File: src/rtl/seg_pkg.sv
// seg_pkg: shared types and constants for the 7-segment scan controller.
//   scan_state_t : scan FSM states
//   bcd_t        : one BCD digit code
//   BCD_MAX      : largest displayable code; anything above it is a decoder don't-care
//   SEG_W        : segment vector width {g,f,e,d,c,b,a}
package seg_pkg;

  typedef enum logic [1:0] {
    ST_IDLE    = 2'd0,
    ST_BLANK   = 2'd1,
    ST_PRESENT = 2'd2,
    ST_SHOW    = 2'd3
  } scan_state_t;

  typedef logic [3:0] bcd_t;

  localparam bcd_t BCD_MAX = 4'd9;
  localparam int   SEG_W   = 7;

  function automatic logic bcd_valid(input bcd_t code);
    return (code <= BCD_MAX);
  endfunction

endpackage

File: src/rtl/seg_scan_ctrl_if.sv
// seg_scan_ctrl_if: valid/ready write port into the per-digit BCD bank.
//   wr_valid : host requests a write
//   wr_ready : bank can accept (low only while a digit is being presented)
//   wr_digit : target digit index
//   wr_code  : BCD code to store
// Modports: master = host side, slave = scan controller side.
interface seg_scan_ctrl_if
  import seg_pkg::*;
#(
  parameter int NUM_DIGITS = 4
) ();

  localparam int DIG_W = $clog2(NUM_DIGITS);

  logic             wr_valid;
  logic             wr_ready;
  logic [DIG_W-1:0] wr_digit;
  bcd_t             wr_code;

  modport master (
    output wr_valid,
    output wr_digit,
    output wr_code,
    input  wr_ready
  );

  modport slave (
    input  wr_valid,
    input  wr_digit,
    input  wr_code,
    output wr_ready
  );

endinterface

File: src/rtl/seg_dwell_timer.sv
// seg_dwell_timer: loadable down-counter shared by the blank and dwell phases.
//   clk, rst_n  : clock, async active-low reset
//   i_load      : load i_load_val this cycle (takes priority over counting)
//   i_load_val  : value loaded; the phase lasts i_load_val+1 cycles
//   o_count     : current count
//   o_tc        : terminal count, high while the count is zero
// The counter holds at zero until reloaded.
module seg_dwell_timer #(
  parameter int CNT_W = 4
) (
  input  logic             clk,
  input  logic             rst_n,
  input  logic             i_load,
  input  logic [CNT_W-1:0] i_load_val,
  output logic [CNT_W-1:0] o_count,
  output logic             o_tc
);

  logic [CNT_W-1:0] r_count;

  always_ff @(posedge clk or negedge rst_n) begin
    if (!rst_n) begin
      r_count <= '0;
    end else if (i_load) begin
      r_count <= i_load_val;
    end else if (r_count != '0) begin
      r_count <= r_count - CNT_W'(1);
    end
  end

  assign o_count = r_count;
  assign o_tc    = (r_count == '0);

endmodule

File: src/rtl/seg_scan_ctrl.sv
// seg_scan_ctrl: time-multiplexed 7-segment scan controller.
// Shares one external combinational decoder among NUM_DIGITS digits: each digit
// gets a blanking gap, one cycle presenting its code to the decoder, then a
// dwell with the registered segment pattern and its one-hot digit select lit.
//
// Ports:
//   clk, rst_n : clock, async active-low reset
//   enable     : scan run; low returns to IDLE (bank retained)
//   wr         : seg_scan_ctrl_if.slave write port into the digit bank
//   dec_in     : code driven to the shared decoder (valid during PRESENT)
//   dec_seg    : decoder result {g,f,e,d,c,b,a}
//   seg_out    : registered segment drive
//   dig_sel    : one-hot digit enable, active high
//   scan_done  : one-cycle pulse in the last dwell cycle of the top digit
//   err_code   : sticky, a code above 9 was written
//
// Build option: SEG_SCAN_LEADING_ZERO_BLANK_EN blanks leading zero digits
// (digit 0 is always shown).
//
// state   | meaning
// --------+---------------------------------------------------------
// IDLE    | scan stopped, all outputs off, digit index at 0
// BLANK   | all digits off for BLANK_CYCLES to avoid ghosting
// PRESENT | one cycle: current code on dec_in, decoder result captured
// SHOW    | current digit lit for DWELL_CYCLES
module seg_scan_ctrl
  import seg_pkg::*;
#(
  parameter int NUM_DIGITS   = 4,
  parameter int DWELL_CYCLES = 1000,
  parameter int BLANK_CYCLES = 8
) (
  input  logic                  clk,
  input  logic                  rst_n,
  input  logic                  enable,
  seg_scan_ctrl_if.slave        wr,
  output bcd_t                  dec_in,
  input  logic [SEG_W-1:0]      dec_seg,
  output logic [SEG_W-1:0]      seg_out,
  output logic [NUM_DIGITS-1:0] dig_sel,
  output logic                  scan_done,
  output logic                  err_code
);

  localparam int DIG_W   = $clog2(NUM_DIGITS);
  localparam int MAX_CYC = (DWELL_CYCLES > BLANK_CYCLES) ? DWELL_CYCLES : BLANK_CYCLES;
  localparam int CNT_W   = $clog2(MAX_CYC + 1);

  localparam logic [CNT_W-1:0] DWELL_LD = CNT_W'(DWELL_CYCLES - 1);
  localparam logic [CNT_W-1:0] BLANK_LD = CNT_W'(BLANK_CYCLES - 1);
  localparam logic [DIG_W-1:0] IDX_LAST = DIG_W'(NUM_DIGITS - 1);

  scan_state_t             r_state;
  logic [DIG_W-1:0]        r_idx;
  bcd_t                    r_bank [NUM_DIGITS];
  bcd_t                    r_dec_in;
  logic [SEG_W-1:0]        r_seg;
  logic [NUM_DIGITS-1:0]   r_sel;
  logic                    r_done;
  logic                    r_err;
  logic                    r_wr_ready;

  logic                    w_wr_fire;
  logic                    w_wr_hit;
  bcd_t                    w_next_code;
  logic                    w_lz_blank;
  logic                    w_suppress;
  logic                    w_tmr_load;
  logic [CNT_W-1:0]        w_tmr_val;
  logic [CNT_W-1:0]        w_tmr_count;
  logic                    w_tmr_tc;

  // Out-of-range digit indices complete the handshake but are discarded.
  assign w_wr_fire = wr.wr_valid && r_wr_ready;
  assign w_wr_hit  = w_wr_fire && (int'(wr.wr_digit) < NUM_DIGITS);

  always_ff @(posedge clk or negedge rst_n) begin
    if (!rst_n) begin
      for (int i = 0; i < NUM_DIGITS; i++) begin
        r_bank[i] <= '0;
      end
      r_err <= 1'b0;
    end else if (w_wr_hit) begin
      r_bank[wr.wr_digit] <= wr.wr_code;
      if (!bcd_valid(wr.wr_code)) begin
        r_err <= 1'b1;
      end
    end
  end

  // A write landing on the edge that enters PRESENT must be what the decoder
  // sees, so the bank is bypassed for that digit. During PRESENT the bank is
  // frozen (wr_ready low), so suppression below sees the same code.
  assign w_next_code = (w_wr_hit && (wr.wr_digit == r_idx)) ? wr.wr_code : r_bank[r_idx];

`ifdef SEG_SCAN_LEADING_ZERO_BLANK_EN
  logic w_upper_zero;

  always_comb begin
    w_upper_zero = 1'b1;
    for (int i = 0; i < NUM_DIGITS; i++) begin
      if ((i >= int'(r_idx)) && (r_bank[i] != 4'd0)) begin
        w_upper_zero = 1'b0;
      end
    end
  end

  assign w_lz_blank = (r_idx != '0) && w_upper_zero;
`else
  assign w_lz_blank = 1'b0;
`endif

  assign w_suppress = !bcd_valid(r_bank[r_idx]) || w_lz_blank;

  always_comb begin
    w_tmr_load = 1'b0;
    w_tmr_val  = BLANK_LD;
    if (enable) begin
      case (r_state)
        ST_IDLE:    w_tmr_load = 1'b1;
        ST_PRESENT: begin
          w_tmr_load = 1'b1;
          w_tmr_val  = DWELL_LD;
        end
        ST_SHOW:    w_tmr_load = w_tmr_tc;
        default:    w_tmr_load = 1'b0;
      endcase
    end
  end

  seg_dwell_timer #(
    .CNT_W (CNT_W)
  ) u_timer (
    .clk        (clk),
    .rst_n      (rst_n),
    .i_load     (w_tmr_load),
    .i_load_val (w_tmr_val),
    .o_count    (w_tmr_count),
    .o_tc       (w_tmr_tc)
  );

  always_ff @(posedge clk or negedge rst_n) begin
    if (!rst_n) begin
      r_state    <= ST_IDLE;
      r_idx      <= '0;
      r_dec_in   <= '0;
      r_seg      <= '0;
      r_sel      <= '0;
      r_done     <= 1'b0;
      r_wr_ready <= 1'b1;
    end else begin
      r_done     <= 1'b0;
      r_wr_ready <= 1'b1;
      if (!enable) begin
        r_state  <= ST_IDLE;
        r_idx    <= '0;
        r_dec_in <= '0;
        r_seg    <= '0;
        r_sel    <= '0;
      end else begin
        case (r_state)
          ST_IDLE: begin
            r_state <= ST_BLANK;
          end
          ST_BLANK: begin
            if (w_tmr_tc) begin
              r_state    <= ST_PRESENT;
              r_dec_in   <= bcd_valid(w_next_code) ? w_next_code : '0;
              r_wr_ready <= 1'b0;
            end
          end
          ST_PRESENT: begin
            r_state  <= ST_SHOW;
            r_dec_in <= '0;
            r_seg    <= w_suppress ? '0 : dec_seg;
            r_sel    <= {{(NUM_DIGITS-1){1'b0}}, 1'b1} << r_idx;
            // scan_done is registered, so it is raised on the edge entering
            // the final dwell cycle of the top digit.
            if ((DWELL_CYCLES == 1) && (r_idx == IDX_LAST)) begin
              r_done <= 1'b1;
            end
          end
          ST_SHOW: begin
            if ((w_tmr_count == CNT_W'(1)) && (r_idx == IDX_LAST)) begin
              r_done <= 1'b1;
            end
            if (w_tmr_tc) begin
              r_state <= ST_BLANK;
              r_seg   <= '0;
              r_sel   <= '0;
              r_idx   <= (r_idx == IDX_LAST) ? '0 : r_idx + DIG_W'(1);
            end
          end
          default: begin
            r_state <= ST_IDLE;
          end
        endcase
      end
    end
  end

  assign wr.wr_ready = r_wr_ready;
  assign dec_in      = r_dec_in;
  assign seg_out     = r_seg;
  assign dig_sel     = r_sel;
  assign scan_done   = r_done;
  assign err_code    = r_err;

endmodule

File: src/flat_wrapper.sv
// flat-port wrapper written by rule: the top's interface ports become plain ports
module seg_scan_ctrl_flat import seg_pkg::*;
#(
  parameter int NUM_DIGITS   = 4,
  parameter int DWELL_CYCLES = 1000,
  parameter int BLANK_CYCLES = 8
)
  (clk, rst_n, enable, dec_in, dec_seg, seg_out, dig_sel, scan_done, err_code, wr_wr_valid, wr_wr_digit, wr_wr_code, wr_wr_ready);
  seg_scan_ctrl_if #(.NUM_DIGITS(NUM_DIGITS)) wr_i ();
  input  logic clk;
  input  logic rst_n;
  input  logic enable;
  output bcd_t dec_in;
  input  logic [SEG_W-1:0] dec_seg;
  output logic [SEG_W-1:0] seg_out;
  output logic [NUM_DIGITS-1:0] dig_sel;
  output logic scan_done;
  output logic err_code;
  input wire logic [$bits(wr_i.wr_valid)-1:0] wr_wr_valid;
  input wire logic [$bits(wr_i.wr_digit)-1:0] wr_wr_digit;
  input wire logic [$bits(wr_i.wr_code)-1:0] wr_wr_code;
  output wire logic [$bits(wr_i.wr_ready)-1:0] wr_wr_ready;
  assign wr_i.wr_valid = wr_wr_valid;
  assign wr_i.wr_digit = wr_wr_digit;
  assign wr_i.wr_code = wr_wr_code;
  assign wr_wr_ready = wr_i.wr_ready;
  seg_scan_ctrl #(.NUM_DIGITS(NUM_DIGITS), .DWELL_CYCLES(DWELL_CYCLES), .BLANK_CYCLES(BLANK_CYCLES)) u_core (.clk(clk), .rst_n(rst_n), .enable(enable), .wr(wr_i), .dec_in(dec_in), .dec_seg(dec_seg), .seg_out(seg_out), .dig_sel(dig_sel), .scan_done(scan_done), .err_code(err_code));
endmodule
File: config.mk
export PLATFORM = ihp-sg13g2
export DESIGN_NAME = seg_scan_ctrl_flat
export DESIGN_NICKNAME = d
export VERILOG_FILES = /design/src/rtl/seg_pkg.sv /design/src/rtl/seg_scan_ctrl_if.sv /design/src/rtl/seg_dwell_timer.sv /design/src/rtl/seg_scan_ctrl.sv /design/src/flat_wrapper.sv
export SDC_FILE = /design/constraint.sdc
export NUM_CORES = 1
export LEC_CHECK = 0
export BUFFER_PORTS_ARGS = -buffer_cell sg13g2_buf_2
export CAP_MARGIN = 20
export CORE_UTILIZATION = 57
export CTS_CLUSTER_SIZE = 4
export DETAILED_ROUTE_END_ITERATION = 10
export PLACE_DENSITY = 0.82
export SYNTH_ARGS = -nofsm -noshare
export SYNTH_HDL_FRONTEND = slang
export SYNTH_SLANG_ARGS = --single-unit
File: constraint.sdc
create_clock -name clk -period 1.3 [get_ports clk]
set_input_delay 0.26 -clock clk [delete_from_list [all_inputs] [get_ports clk]]
set_output_delay 0.26 -clock clk [all_outputs]
set_load 0.01 [all_outputs]
**After elaboration in Yosys (flattened, before gate mapping)**

Cells that the tools add are included.

- Bits in registers: 48
- Bits of input ports: 17
- Output and inout bits: 18
- Word-level logic and storage cells: 89

- Add/subtract/negate cells: 2
- Order comparisons: 6
- Eq/ne operators: 12
- Shift operators: 1
- Mux-type cells: 38
- Bitwise operators: 3
- Reduce and logical (&&, ||, !) cells: 14

Operators by type and width:

| kind | count |
|---|---|
| $mux W10 | 4 |
| $mux W4 | 9 |
| $mux W7 | 3 |
| $bwmux W16 | 1 |
| $pmux W4 S2 | 2 |
| $mux W2 | 7 |
| $pmux W7 S2 | 1 |
| $le A4 B4 Y1 const B | 3 |
| $eq A10 B1 Y1 const B | 1 |
| $logic_not A10 Y1 | 1 |
| $reduce_and A2 Y1 | 5 |
| $reduce_bool A10 Y1 | 1 |
| $sub A10 B1 Y10 const B | 1 |
| $bmux W4 S2 | 1 |
| $demux W4 S2 | 1 |
| $pmux W2 S4 | 1 |
| $mux W1 | 7 |
| $eq A2 B2 Y1 const B | 3 |
| $ge A3 B3 Y1 const B | 2 |
| $ne A3 B1 Y1 const B | 2 |
| $ne A3 B3 Y1 const B | 2 |
| $not A2 Y3 | 2 |
| $logic_and A1 B1 Y1 | 4 |
| $ne A2 B1 Y1 const B | 2 |
| 10 further kinds | 10 |

**Longest topological paths before layout**

Gate-level depths: netlist of the first run.

- Depth after elaboration: 10
- Gate-level depth with buffers: 8
- Depth with buffers taken out: 5

**Hierarchy**

Synthesis of the first run repeated with hierarchy kept, for this count alone.

- Cells, all modules: 227
- Area total of the unflattened synthesis: 4390.6 um^2

Modules (own cells, without submodules):

| module | times used | cells an instance | area an instance (um^2) | seq. area each (um^2) |
|---|---|---|---|---|
| seg_scan_ctrl | 1 | 167 | 3365.6 | 1861.6 |
| seg_dwell_timer | 1 | 60 | 1025.0 | 489.9 |

**Worst setup path after synthesis of the first run**

OpenSTA, ideal clock, no wires.

- Kind: reg2reg
- Start point: reg u_core.u_timer.r_count[0] (netlist: u_core.u_timer.o_count[0])
- End point: reg u_core.r_sel[0] (netlist: u_core.dig_sel[0])
- Setup time: 0.119 ns
- Arrival time: 1.052 ns
- Data required time: 1.181 ns
- Slack: 0.129 ns
- Stages on the path, launching flop included: 8
- Buffers on the path: 3
- Period minus slack after synthesis: 1.171 ns
- Cell sequence: dfrbpq_1 > or4_1 > buf_4 > nor3_2 > o21ai_1 > buf_4 > buf_16 > a21o_1

- Cells in the longest elaborated chain, start to end: 3

RTL lines:

| element | line | source |
|---|---|---|
| start, declared | seg_dwell_timer.sv:19 | `logic [CNT_W-1:0] r_count;` |
| start signal, assigned | seg_dwell_timer.sv:25 | `r_count <= i_load_val;` |
| start signal, assigned | seg_dwell_timer.sv:27 | `r_count <= r_count - CNT_W'(1);` |
| $logic_not A10 Y1 | seg_dwell_timer.sv:32 | `assign o_tc = (r_count == '0);` |
| $ne A3 B3 Y1 (no source line) | n/a |  |
| $reduce_and A2 Y1 (no source line) | n/a |  |
| end signal, assigned | seg_scan_ctrl.sv:176 | `r_sel <= {{(NUM_DIGITS-1){1'b0}}, 1'b1} << r_idx;` |
| end, declared | seg_scan_ctrl.sv:58 | `logic [NUM_DIGITS-1:0] r_sel;` |

No other way between the ends.
A chain may end at the register's enable or synchronous reset.

**Worst setup path in the final report of the first run**

- Start point: reg u_core.u_timer.r_count[1] (netlist: u_core.u_timer.o_count[1])
- End point: reg u_core.r_idx[1]

- Cells in the longest elaborated chain, start to end: 3

RTL lines:

| element | line | source |
|---|---|---|
| $logic_not A10 Y1 | seg_dwell_timer.sv:32 |  |
| $ne A2 B1 Y1 (no source line) | n/a |  |
| $reduce_and A2 Y1 (no source line) | n/a |  |
| end signal, assigned | seg_scan_ctrl.sv:191 | `r_idx <= (r_idx == IDX_LAST) ? '0 : r_idx + DIG_W'(1);` |
| end, declared | seg_scan_ctrl.sv:54 | `logic [DIG_W-1:0] r_idx;` |

No other way between the ends.

==> flow_summary.toml, run 1 <==
[logic_synthesis]
synth.ff_latch_count = 48
ys_seq_area_frac = 0.5601
syn_area_per_cell_um2 = 20.09
mappedNetlistArea_mm2 = 0.004199
ys_warn_count = 1
distinct_cells_synth = 34
postSynthNetCount = 226
synth_cells = 209

[detailed_routing]
wl_metal3_mm = 3.133
routed_wirelength_mm = 6.344
avgRoutedWirePerCell_um = 23.94
drt_pre_antenna_iters = 4
drt.antenna.violating_nets = 0
drt-metal2-wl_mm = 3.163
detailedRoute.firstIterationViolations = 93
metal4WireLength_um = 47
routed-via-count = 1629
post-route-drc-count = 0
viasPerCell = 6.147

[critical_path]
critical_path.max_fanout = 8
worst-r2r-cell-count = 6
regToRegSetupSlack_ns = 0.1
timing_worst_setup_path_type = "reg -> reg"
rr_endpoint = "u_core.r_idx[1]$_DFFE_PN0P_"
setup.worst_path.start_class = "flop"
endpoint_kind = "flop"
rr_startpoint = "u_core.u_timer.o_count[1]$_DFFE_PN0P_"
crit_arrival_ns = 1.32
cp.required_ns = 1.42

[timing]
finalHoldViolations = 0
timing.final.crit_period_ns = 1.202
fanout_violations = 0
timing_max_transition_violations_final = 0
tns_ns = 0
max_slew_margin = 0.8997
timing.clock.skew_ns = 0.005746
timing.final.setup_violations = 0
max_freq_ghz = 0.8318
setup_repair_after_global_routing_missed_its_margin = "false"
worst_slack_setup_final_ns = 0.09775
period_share = 0.9248
tightestPinTransition_ns = 0.2516

[global_routing]
grt_first_pass_wirelength_mm = 10.53
antenna_violations_before_repair = 0
grt_use_total = 0.06597
first_global_vias = 1768
pin_count_of_the_biggest_net_entering_global_routing = 9
gr-total-overflow = 0

[clock_network]
cts_tree = "built"
clock_tree.buffer_depth = 2
clkSinkCount = 48
cts_hold_buffers_added = 0
number_of_buffers_created_by_cts = 9
worst_setup_hold_path_clk_slew_ns = 0.04
worst_skew_pair.late_latency_ns = 0.23
htree_levels = 3
root_buffer = "buf_4"

[placement]
placement.setup.worst_slack_ns = 0.03619
post_dp_cell_area_mm2 = 0.004532
hpwlAfterDp_mm = 5.049
globalplace.congestion = 0.4970
dp.cells = 254
io_buffer_count = 34

[floorplan]
rows = 22
ioPinCount = 35
dieHeight_um = 120.8
floorplan.tapcells = 0
die_width_um = 120.8
die_area_mm2 = 0.01460
design.core.area_mm2 = 0.007105
floorplan.initialDensity = 0.5909

[power]
power.leakage_uw = 0.1804
power_density_mw_per_mm2 = 763.9
ir_worst_vdd_v = 0.004950

[min_path]
hold_path_class = "in -> reg"
hold_path_startpoint = "dec_seg[5]"
holdPathStages = 3
worst_hold_end = "u_core.seg_out[5]$_DFFE_PN0P_"

[final_layout]
finalInstanceArea_mm2 = 0.004688
insertedDiodeCount = 0
drive_gt1_frac = 0.2189
utilization_after_layout = 0.6599
area_growth_pct = 11.67
regArea_mm2 = 0.002353
combined_area_of_the_multi_input_logic_cells_mm2 = 0.001642
finalNetCount = 284
number_of_standard_cells_in_the_layout_taps_in_and_fillers_out = 265
filler_cell_count = 334

[status]
outcome = "complete, no violations"

[run]
drv_cap = 0
-- cell usage after synthesis, drive strengths merged --
cell | instances | area share
mux2 | 19 | 0.082
inv | 10 | 0.013
xor2 | 1 | 0.0035
nor4 | 4 | 0.010
a21oi | 4 | 0.0086
dfrbpq | 48 | 0.56
a21o | 5 | 0.015
or2 | 3 | 0.0069
or3 | 3 | 0.0099
nand3b | 1 | 0.0030
nand4 | 1 | 0.0026
and2 | 5 | 0.011
o21ai | 25 | 0.054
xnor2 | 7 | 0.024
nor3 | 8 | 0.019
and3 | 2 | 0.0061
mux4 | 4 | 0.036
or4 | 2 | 0.0073
nor2 | 3 | 0.0052
nand2 | 20 | 0.035
a22oi | 1 | 0.0026
nand2b | 13 | 0.029
nand3 | 5 | 0.011
buf | 11 | 0.036
nor2b | 4 | 0.0086
-- registers in the layout (all words and copies together), names as in the netlist --
signal	cells
u_core.r_bank	16
u_core.u_timer.o_count	10
u_core.seg_out	7
u_core.dec_in	4
u_core.dig_sel	4
u_core.r_idx	2
u_core.r_state	2
u_core.err_code	1
u_core.scan_done	1
u_core.wr.wr_ready	1
-- metrics by stage --
stage / hold WS (ns) / total power (uW)
floorplan: 0.2802 / 2882
global placement: 0.2702 / 3034
detailed placement: 0.2746 / 3050
CTS: 0.2035 / 3590
global route: 0.1850 / 3740
finish: 0.2097 / 3581
-- cell usage in the layout, fill, tap and decap left out, types with 10 or more instances in the layout --
cell type / n
dfrbpq_1: 47
o21ai_1: 25
nand2_1: 20
mux2_1: 19
buf_2: 40
buf_1: 16
buf_4: 11
nand2b_1: 12
inv_1: 10
-- worst max path at each step --
| stage | start | to | slack [ns] | cells past startpoint |
|---|---|---|---|---|
| floorplan | u_core.u_timer.o_count[0]$_DFFE_PN0P_ | u_core.dig_sel[0]$_DFFE_PN0P_ | 0.13 | 7 |
| global placement | wr_wr_valid | u_core.dec_in[3]$_DFFE_PN0P_ | 0.08 | 6 |
| detailed placement | wr_wr_valid | u_core.dec_in[3]$_DFFE_PN0P_ | 0.04 | 6 |
| CTS | u_core.u_timer.o_count[1]$_DFFE_PN0P_ | u_core.r_idx[1]$_DFFE_PN0P_ | 0.06 | 6 |
| global route | u_core.u_timer.o_count[1]$_DFFE_PN0P_ | u_core.seg_out[3]$_DFFE_PN0P_ | 0.003 | 6 |
| finish | u_core.u_timer.o_count[1]$_DFFE_PN0P_ | u_core.r_idx[1]$_DFFE_PN0P_ | 0.1 | 6 |
-- cell families (layout without fill, tap and decap cells) --
logic type | count (synthesis) | count (layout) | share of synthesized area
flops | 48 | 48 | 0.5601
simple gates | 74 | 74 | 0.1647
buf+inv | 21 | 77 | 0.04883
mux | 23 | 23 | 0.1184
xor+xnor | 8 | 8 | 0.02766
compound gates | 35 | 35 | 0.08037
-- area by class of cell --
type,instances,share of cell area
repair buffers,58,0.1084
inverters,10,0.01161
clock buffers,9,0.02786
multi-input cells,140,0.3502
flip-flops and latches,48,0.5019
-- layer usage --
metal   share of wire  GRT usage  up-vias
Metal5              0          0        -
Metal4         0.0074          0        0
Metal3           0.49     0.1122       13
Metal2           0.50     0.1564      739
Metal1              -          -      877
-- critical path, stage by stage, from the launching register on --
cell      delay, ns
dfrbpq_1       0.21
or4_1          0.25
nor3_2         0.10
buf_1          0.17
nand4_1        0.16
xnor2_1        0.12
and2_1         0.08
-- power breakdown --
part | total [uW] | switching, uW | internal (uW)
Combinational | 577 | 272 | 304
Sequential | 2460 | 123 | 2330
Clock | 548 | 294 | 254
Total | 3580 | 690 | 2890
-- timing repair --
| action | CTS | global route |
|---|---|---|
| setup buffers | 0 | 2 |
| endpoints found under the setup margin | 0 | 11 |
| resized for setup | 0 | 2 |
No activity file was read; power rests on OpenSTA's default activity.
==> run 2: changes to the inputs <==
--- a/config.mk
+++ b/config.mk
@@ -7,10 +7,9 @@
 export LEC_CHECK = 0
 export BUFFER_PORTS_ARGS = -buffer_cell sg13g2_buf_2
 export CAP_MARGIN = 20
-export CORE_UTILIZATION = 57
+export CORE_UTILIZATION = 40
 export CTS_CLUSTER_SIZE = 4
 export DETAILED_ROUTE_END_ITERATION = 10
-export PLACE_DENSITY = 0.82
 export SYNTH_ARGS = -nofsm -noshare
 export SYNTH_HDL_FRONTEND = slang
 export SYNTH_SLANG_ARGS = --single-unit
==> flow_summary.toml, run 2 (synthesized netlist as in run 1, its figures left out) <==
[placement]
hpwlAfterDp_mm = 5.490
placement.setup.worst_slack_ns = 0.02361
io_buffer_count = 34
globalplace.congestion = 0.4870

[final_layout]
finalNetCount = 288
drive_gt1_frac = 0.2082
area_growth_pct = 12.27
largest-register = "u_core.r_bank"
layout.cells.most_common_list = "48 x dfrbpq_1, 39 x buf_2, 25 x o21ai_1, 21 x buf_1, 20 x nand2_1"
utilization_after_layout = 0.4713
largest_register_ff_count = 16
insertedDiodeCount = 0
most_common_cell_after_layout_fill_and_taps_aside = "dfrbpq_1"

[status]
outcome = "complete, no violations"

[clock_network]
clock_tree.buffer_depth = 2
cts_hold_buffers_added = 0
worst_skew_pair.late_latency_ns = 0.23
cts_tree = "built"
worst_setup_hold_path_clk_slew_ns = 0.05
root_buffer = "buf_4"
htree_levels = 3
clkSinkCount = 48
number_of_buffers_created_by_cts = 9

[timing]
max_slew_margin = 0.8910
worst_slack_setup_final_ns = 0.09888
timing.clock.skew_ns = 0.004600
fanout_violations = 0
timing.final.setup_violations = 0
tns_ns = 0
setup_repair_after_global_routing_missed_its_margin = "false"
timing_max_transition_violations_final = 0
timing.final.crit_period_ns = 1.201
max_freq_ghz = 0.8326
finalHoldViolations = 0
tightestPinTransition_ns = 0.2732
period_share = 0.9239

[detailed_routing]
wl_metal3_mm = 3.300
detailedRoute.firstIterationViolations = 86
post-route-drc-count = 0
drt.antenna.violating_nets = 0
routed-via-count = 1645
routed_wirelength_mm = 7.122
drt-metal2-wl_mm = 3.776
drt_pre_antenna_iters = 4
viasPerCell = 6.115
avgRoutedWirePerCell_um = 26.48
metal4WireLength_um = 45

[critical_path]
worstPathCellList = "nor3_1, nand3_1, or4_2, nor4_1, a21o_1"
setup.worst_path.start_class = "flop"
cp.required_ns = 1.42
endpoint_kind = "flop"
critical_path.slowest_cell = "or4_2"
regToRegSetupSlack_ns = 0.1
largest_incremental_delay_on_the_critical_path_ns = 0.29
critical_path.max_fanout = 5
timing_worst_setup_path_type = "reg -> reg"
crit_arrival_ns = 1.32
cpLargestDelayFamily = "simple AND/OR/NAND/NOR gates"
timing.critical_path.buf_inv = 0

[floorplan]
rows = 26
floorplan.tapcells = 0
die_area_mm2 = 0.01889
dieHeight_um = 137.5
ioPinCount = 35
floorplan.initialDensity = 0.4198
die_width_um = 137.5
design.core.area_mm2 = 0.01000

[global_routing]
globalRoutemetal2Util = 0.1341
first_global_vias = 1789
antenna_violations_before_repair = 0
grt_use_total = 0.05420
grt_first_pass_wirelength_mm = 11.64
global_route.usage.metal4 = 0
metal3_usage = 0.08825
pin_count_of_the_biggest_net_entering_global_routing = 9
gr-total-overflow = 0
top_usage_layer = "Metal2"

[run]
drv_cap = 0

[power]
ir_worst_vdd_v = 0.008008
power_density_mw_per_mm2 = 768.1
power.leakage_uw = 0.3535
total_power_uw = 3621

[min_path]
hold_path_class = "in -> reg"
-- run 2: routing by layer --
metal / share of wire / vias to the layer above
Metal3: 0.46 / 17
Metal1: - / 886
Metal2: 0.53 / 742
Metal4: 0.0063 / 0
Metal5: 0 / -
-- run 2: worst paths after layout --
path / startpoint / end / cells after the start
min in group asynchronous: rst_n / u_core.r_bank[14]$_DFFE_PN0P_ / 1
setup reg to reg: u_core.u_timer.o_count[4]$_DFFE_PN0P_ / u_core.dec_in[3]$_DFFE_PN0P_ / 5
hold / removal: dec_seg[4] / u_core.seg_out[4]$_DFFE_PN0P_ / 3
hold reg to reg: u_core.dig_sel[3]$_DFFE_PN0P_ / u_core.dig_sel[3]$_DFFE_PN0P_ / 2
setup / recovery: u_core.u_timer.o_count[4]$_DFFE_PN0P_ / u_core.dec_in[3]$_DFFE_PN0P_ / 5
max in group asynchronous: rst_n / u_core.dec_in[2]$_DFFE_PN0P_ / 4
-- run 2: timing repair --
action / 4_1_cts / 5_1_grt
pin swaps: 0 / 2
gates resized for setup: 1 / 0
setup buffers: 0 / 4
setup endpoints to repair: 1 / 8
-- run 2: stage by stage --
stage | std cells | area [um2] | hold WS [ns]
after floorplan | 209 | 4199 | 0.2802
after global placement | 255 | 4531 | 0.2716
after detailed placement | 256 | 4538 | 0.2779
after CTS | 265 | 4670 | 0.1908
after global routing | 269 | 4714 | 0.1750
final | 269 | 4714 | 0.1989
-- run 2: cell type report --
| cell class | count | area, um2 |
|---|---|---|
| fill | 586 | 5287 |
| sequential | 48 | 2351 |
| multi-input combinational | 140 | 1642 |
| timing repair buffer | 62 | 535.2 |
| clock buffer | 9 | 130.6 |
| inverter | 10 | 54.43 |
-- run 2: worst reg2reg max path: stages (launching register included) --
cell and delay, ns:
dfrbpq_1 0.22, nor3_1 0.14, nand3_1 0.18, or4_2 0.29, nor4_1 0.17, a21o_1 0.10
-- run 2: report_power, final --
group	total (uW)	switching, uW	internal, uW
registers	2450	118	2330
clock network	566	311	254
logic	605	289	315
==> run 3: changes to the inputs <==
--- a/config.mk
+++ b/config.mk
@@ -5,10 +5,11 @@
 export SDC_FILE = /design/constraint.sdc
 export NUM_CORES = 1
 export LEC_CHECK = 0
+export ABC_AREA = 1
 export BUFFER_PORTS_ARGS = -buffer_cell sg13g2_buf_2
 export CAP_MARGIN = 20
 export CORE_UTILIZATION = 40
-export CTS_CLUSTER_SIZE = 4
+export CTS_CLUSTER_SIZE = 8
 export DETAILED_ROUTE_END_ITERATION = 10
 export SYNTH_ARGS = -nofsm -noshare
 export SYNTH_HDL_FRONTEND = slang
==> flow_summary.toml, run 3 <==
[status]
outcome = "complete, no violations"

[critical_path]
cp-startpoint = "u_core.u_timer.o_count[6]$_DFFE_PN0P_"
rr_endpoint = "u_core.r_idx[0]$_DFFE_PN0P_"
worstPathCellList = "nor2_1, nand3_1, buf_1, nor3_2, buf_1, a21oi_1, o21ai_1"
crit_top_cell = "buf_1"
critical_path.max_fanout = 4
worst-r2r-cell-count = 7
endpoint_kind = "flop"
largest_incremental_delay_on_the_critical_path_ns = 0.21
rr_startpoint = "u_core.u_timer.o_count[6]$_DFFE_PN0P_"
critical_path.slowest_cell = "dfrbpq_1"
cp.required_ns = 1.40
worstSetupEndpoint = "u_core.r_idx[0]$_DFFE_PN0P_"
setup.worst_path.start_class = "flop"
regToRegSetupSlack_ns = 0.08
crit_arrival_ns = 1.32
timing_worst_setup_path_type = "reg -> reg"

[detailed_routing]
detailedRoute.firstIterationViolations = 124
viasPerCell = 5.701
drt.antenna.violating_nets = 0
routed_wirelength_mm = 7.936
avgRoutedWirePerCell_um = 21.39
post-route-drc-count = 0
drt_pre_antenna_iters = 4
routed-via-count = 2115

[final_layout]
number_of_standard_cells_in_the_layout_taps_in_and_fillers_out = 371
area_growth_pct = 14.83
drive_gt1_frac = 0.1590
largest_register_ff_count = 16
filler_cell_count = 653
most_common_cell_after_layout_fill_and_taps_aside = "nand2_1"
insertedDiodeCount = 0
largest-register = "u_core.r_bank"
layout.cells.most_common_list = "105 x nand2_1, 48 x dfrbpq_1, 38 x buf_2, 28 x inv_1, 28 x o21ai_1"
utilization_after_layout = 0.4745
finalNetCount = 390

[global_routing]
grt_first_pass_wirelength_mm = 12.97
gr-total-overflow = 0
first_global_vias = 2185
grt_use_total = 0.05821
antenna_violations_before_repair = 0
pin_count_of_the_biggest_net_entering_global_routing = 9

[timing]
max_freq_ghz = 0.8210
finalHoldViolations = 0
timing_max_transition_violations_final = 0
tightestPinTransition_ns = 0.2347
fanout_violations = 0
worst_slack_setup_final_ns = 0.08194
max_slew_margin = 0.9064
tns_ns = 0
timing.final.setup_violations = 0
timing.clock.skew_ns = 0.004184
period_share = 0.9370
timing.final.crit_period_ns = 1.218
timing.hold.ws_ns = 0.2654

[clock_network]
root_buffer = "buf_4"
cts_tree = "built"
htree_levels = 3
number_of_buffers_created_by_cts = 9
clock_tree.buffer_depth = 2
clkSinkCount = 48
cts_hold_buffers_added = 0
worst_setup_hold_path_clk_slew_ns = 0.05
worst_skew_pair.late_latency_ns = 0.23

[placement]
io_buffer_count = 34
hpwlAfterDp_mm = 6.112
globalplace.congestion = 0.4591
dp.cells = 353
placement.setup.worst_slack_ns = 0.04352

[floorplan]
floorplan.tapcells = 0
design.core.area_mm2 = 0.01063
ioPinCount = 35
die_area_mm2 = 0.01954
floorplan.initialDensity = 0.4132
rows = 27
dieHeight_um = 139.8
die_width_um = 139.8

[logic_synthesis]
postSynthNetCount = 320
synth_area_leaders = "dfrbpq_1 54%, nand2_1 17%, o21ai_1 5.8%"
distinct_cells_synth = 23
yosysMostFrequentCell = "nand2_1"
ys_seq_area_frac = 0.5353
synth_cells = 303
ys_top_cells_by_count = "105 x nand2_1, 48 x dfrbpq_1, 28 x inv_1, 28 x o21ai_1, 27 x nor2_1"
mappedNetlistArea_mm2 = 0.004393
synthFlopType = "dfrbpq_1"
syn_area_per_cell_um2 = 14.50
ys_warn_count = 1
synth.ff_latch_count = 48
synth_largest_type_area_fraction = 0.5353
largest_area_contributor_in_the_synthesized_netlist = "dfrbpq_1"

[power]
power_density_mw_per_mm2 = 750.9
ir_worst_vdd_v = 0.01259
power.leakage_uw = 0.3687

[run]
drv_cap = 0

[min_path]
hold_path_class = "in -> async"
-- run 3: critical path: cells and delay by family, from the launching register on --
family	cells	cell delay, ns
flops	1	0.21
simple gates	3	0.41
buf+inv	2	0.23
compound gates	2	0.24
-- run 3: layout make-up --
| type | instances | area [um2] | area share |
|---|---|---|---|
| Multi-Input combinational cell | 222 | 1862 | 0.3691 |
| Timing Repair Buffer | 64 | 547.9 | 0.1086 |
| Clock buffer | 9 | 130.6 | 0.02590 |
| Sequential cell | 48 | 2351 | 0.4662 |
| Inverter | 28 | 152.4 | 0.03022 |
-- run 3: metrics by stage --
step	instance area, um2	total power, uW
floorplan	4393	2950
global placement	4821	3157
detailed placement	4821	3173
CTS	4952	3733
global route	5044	3981
finish	5044	3788
-- run 3: repair_timing --
action                     4_1_cts  5_1_grt
resized for setup                0        8
setup endpoints to repair        0       16
setup buffers                    0        9
-- run 3: worst min path at each step --
stage,start,endpoint,depth (start not counted)
after floorplan,u_core.r_bank[0]$_DFFE_PN0P_,u_core.r_bank[0]$_DFFE_PN0P_,2
after global placement,u_core.seg_out[6]$_DFFE_PN0P_,u_core.seg_out[6]$_DFFE_PN0P_,2
after detailed placement,u_core.err_code$_DFFE_PN0P_,u_core.err_code$_DFFE_PN0P_,1
after CTS,dec_seg[1],u_core.seg_out[1]$_DFFE_PN0P_,5
after global routing,rst_n,u_core.r_bank[8]$_DFFE_PN0P_,1
final,rst_n,u_core.r_bank[8]$_DFFE_PN0P_,1
-- run 3: cells by family (layout without fill, tap and decap cells) --
logic type                count (synthesis)  after routing  share of synthesized area
AOI/OAI and AO/OA                        39             39                    0.08260
xor gates and xnor gates                  6              6                    0.01983
buffers and inverters                    33            101                    0.04502
DFF                                      48             48                     0.5353
and+or+nand+nor                         177            177                     0.3172
-- run 3: metal layers --
| metal | up-vias | global-route usage | wire length (um) |
|---|---|---|---|
| Metal5 | - | 0 | 0 |
| Metal4 | 0 | 0 | 39 |
| Metal3 | 12 | 0.1001 | 3690 |
| Metal2 | 953 | 0.1367 | 4205 |
| Metal1 | 1150 | - | - |
-- run 3: where the power goes --
| part | internal (uW) | total (uW) | switching, uW |
|---|---|---|---|
| clock | 255 | 569 | 314 |
| combinational | 312 | 742 | 430 |
| sequential | 2360 | 2480 | 120 |
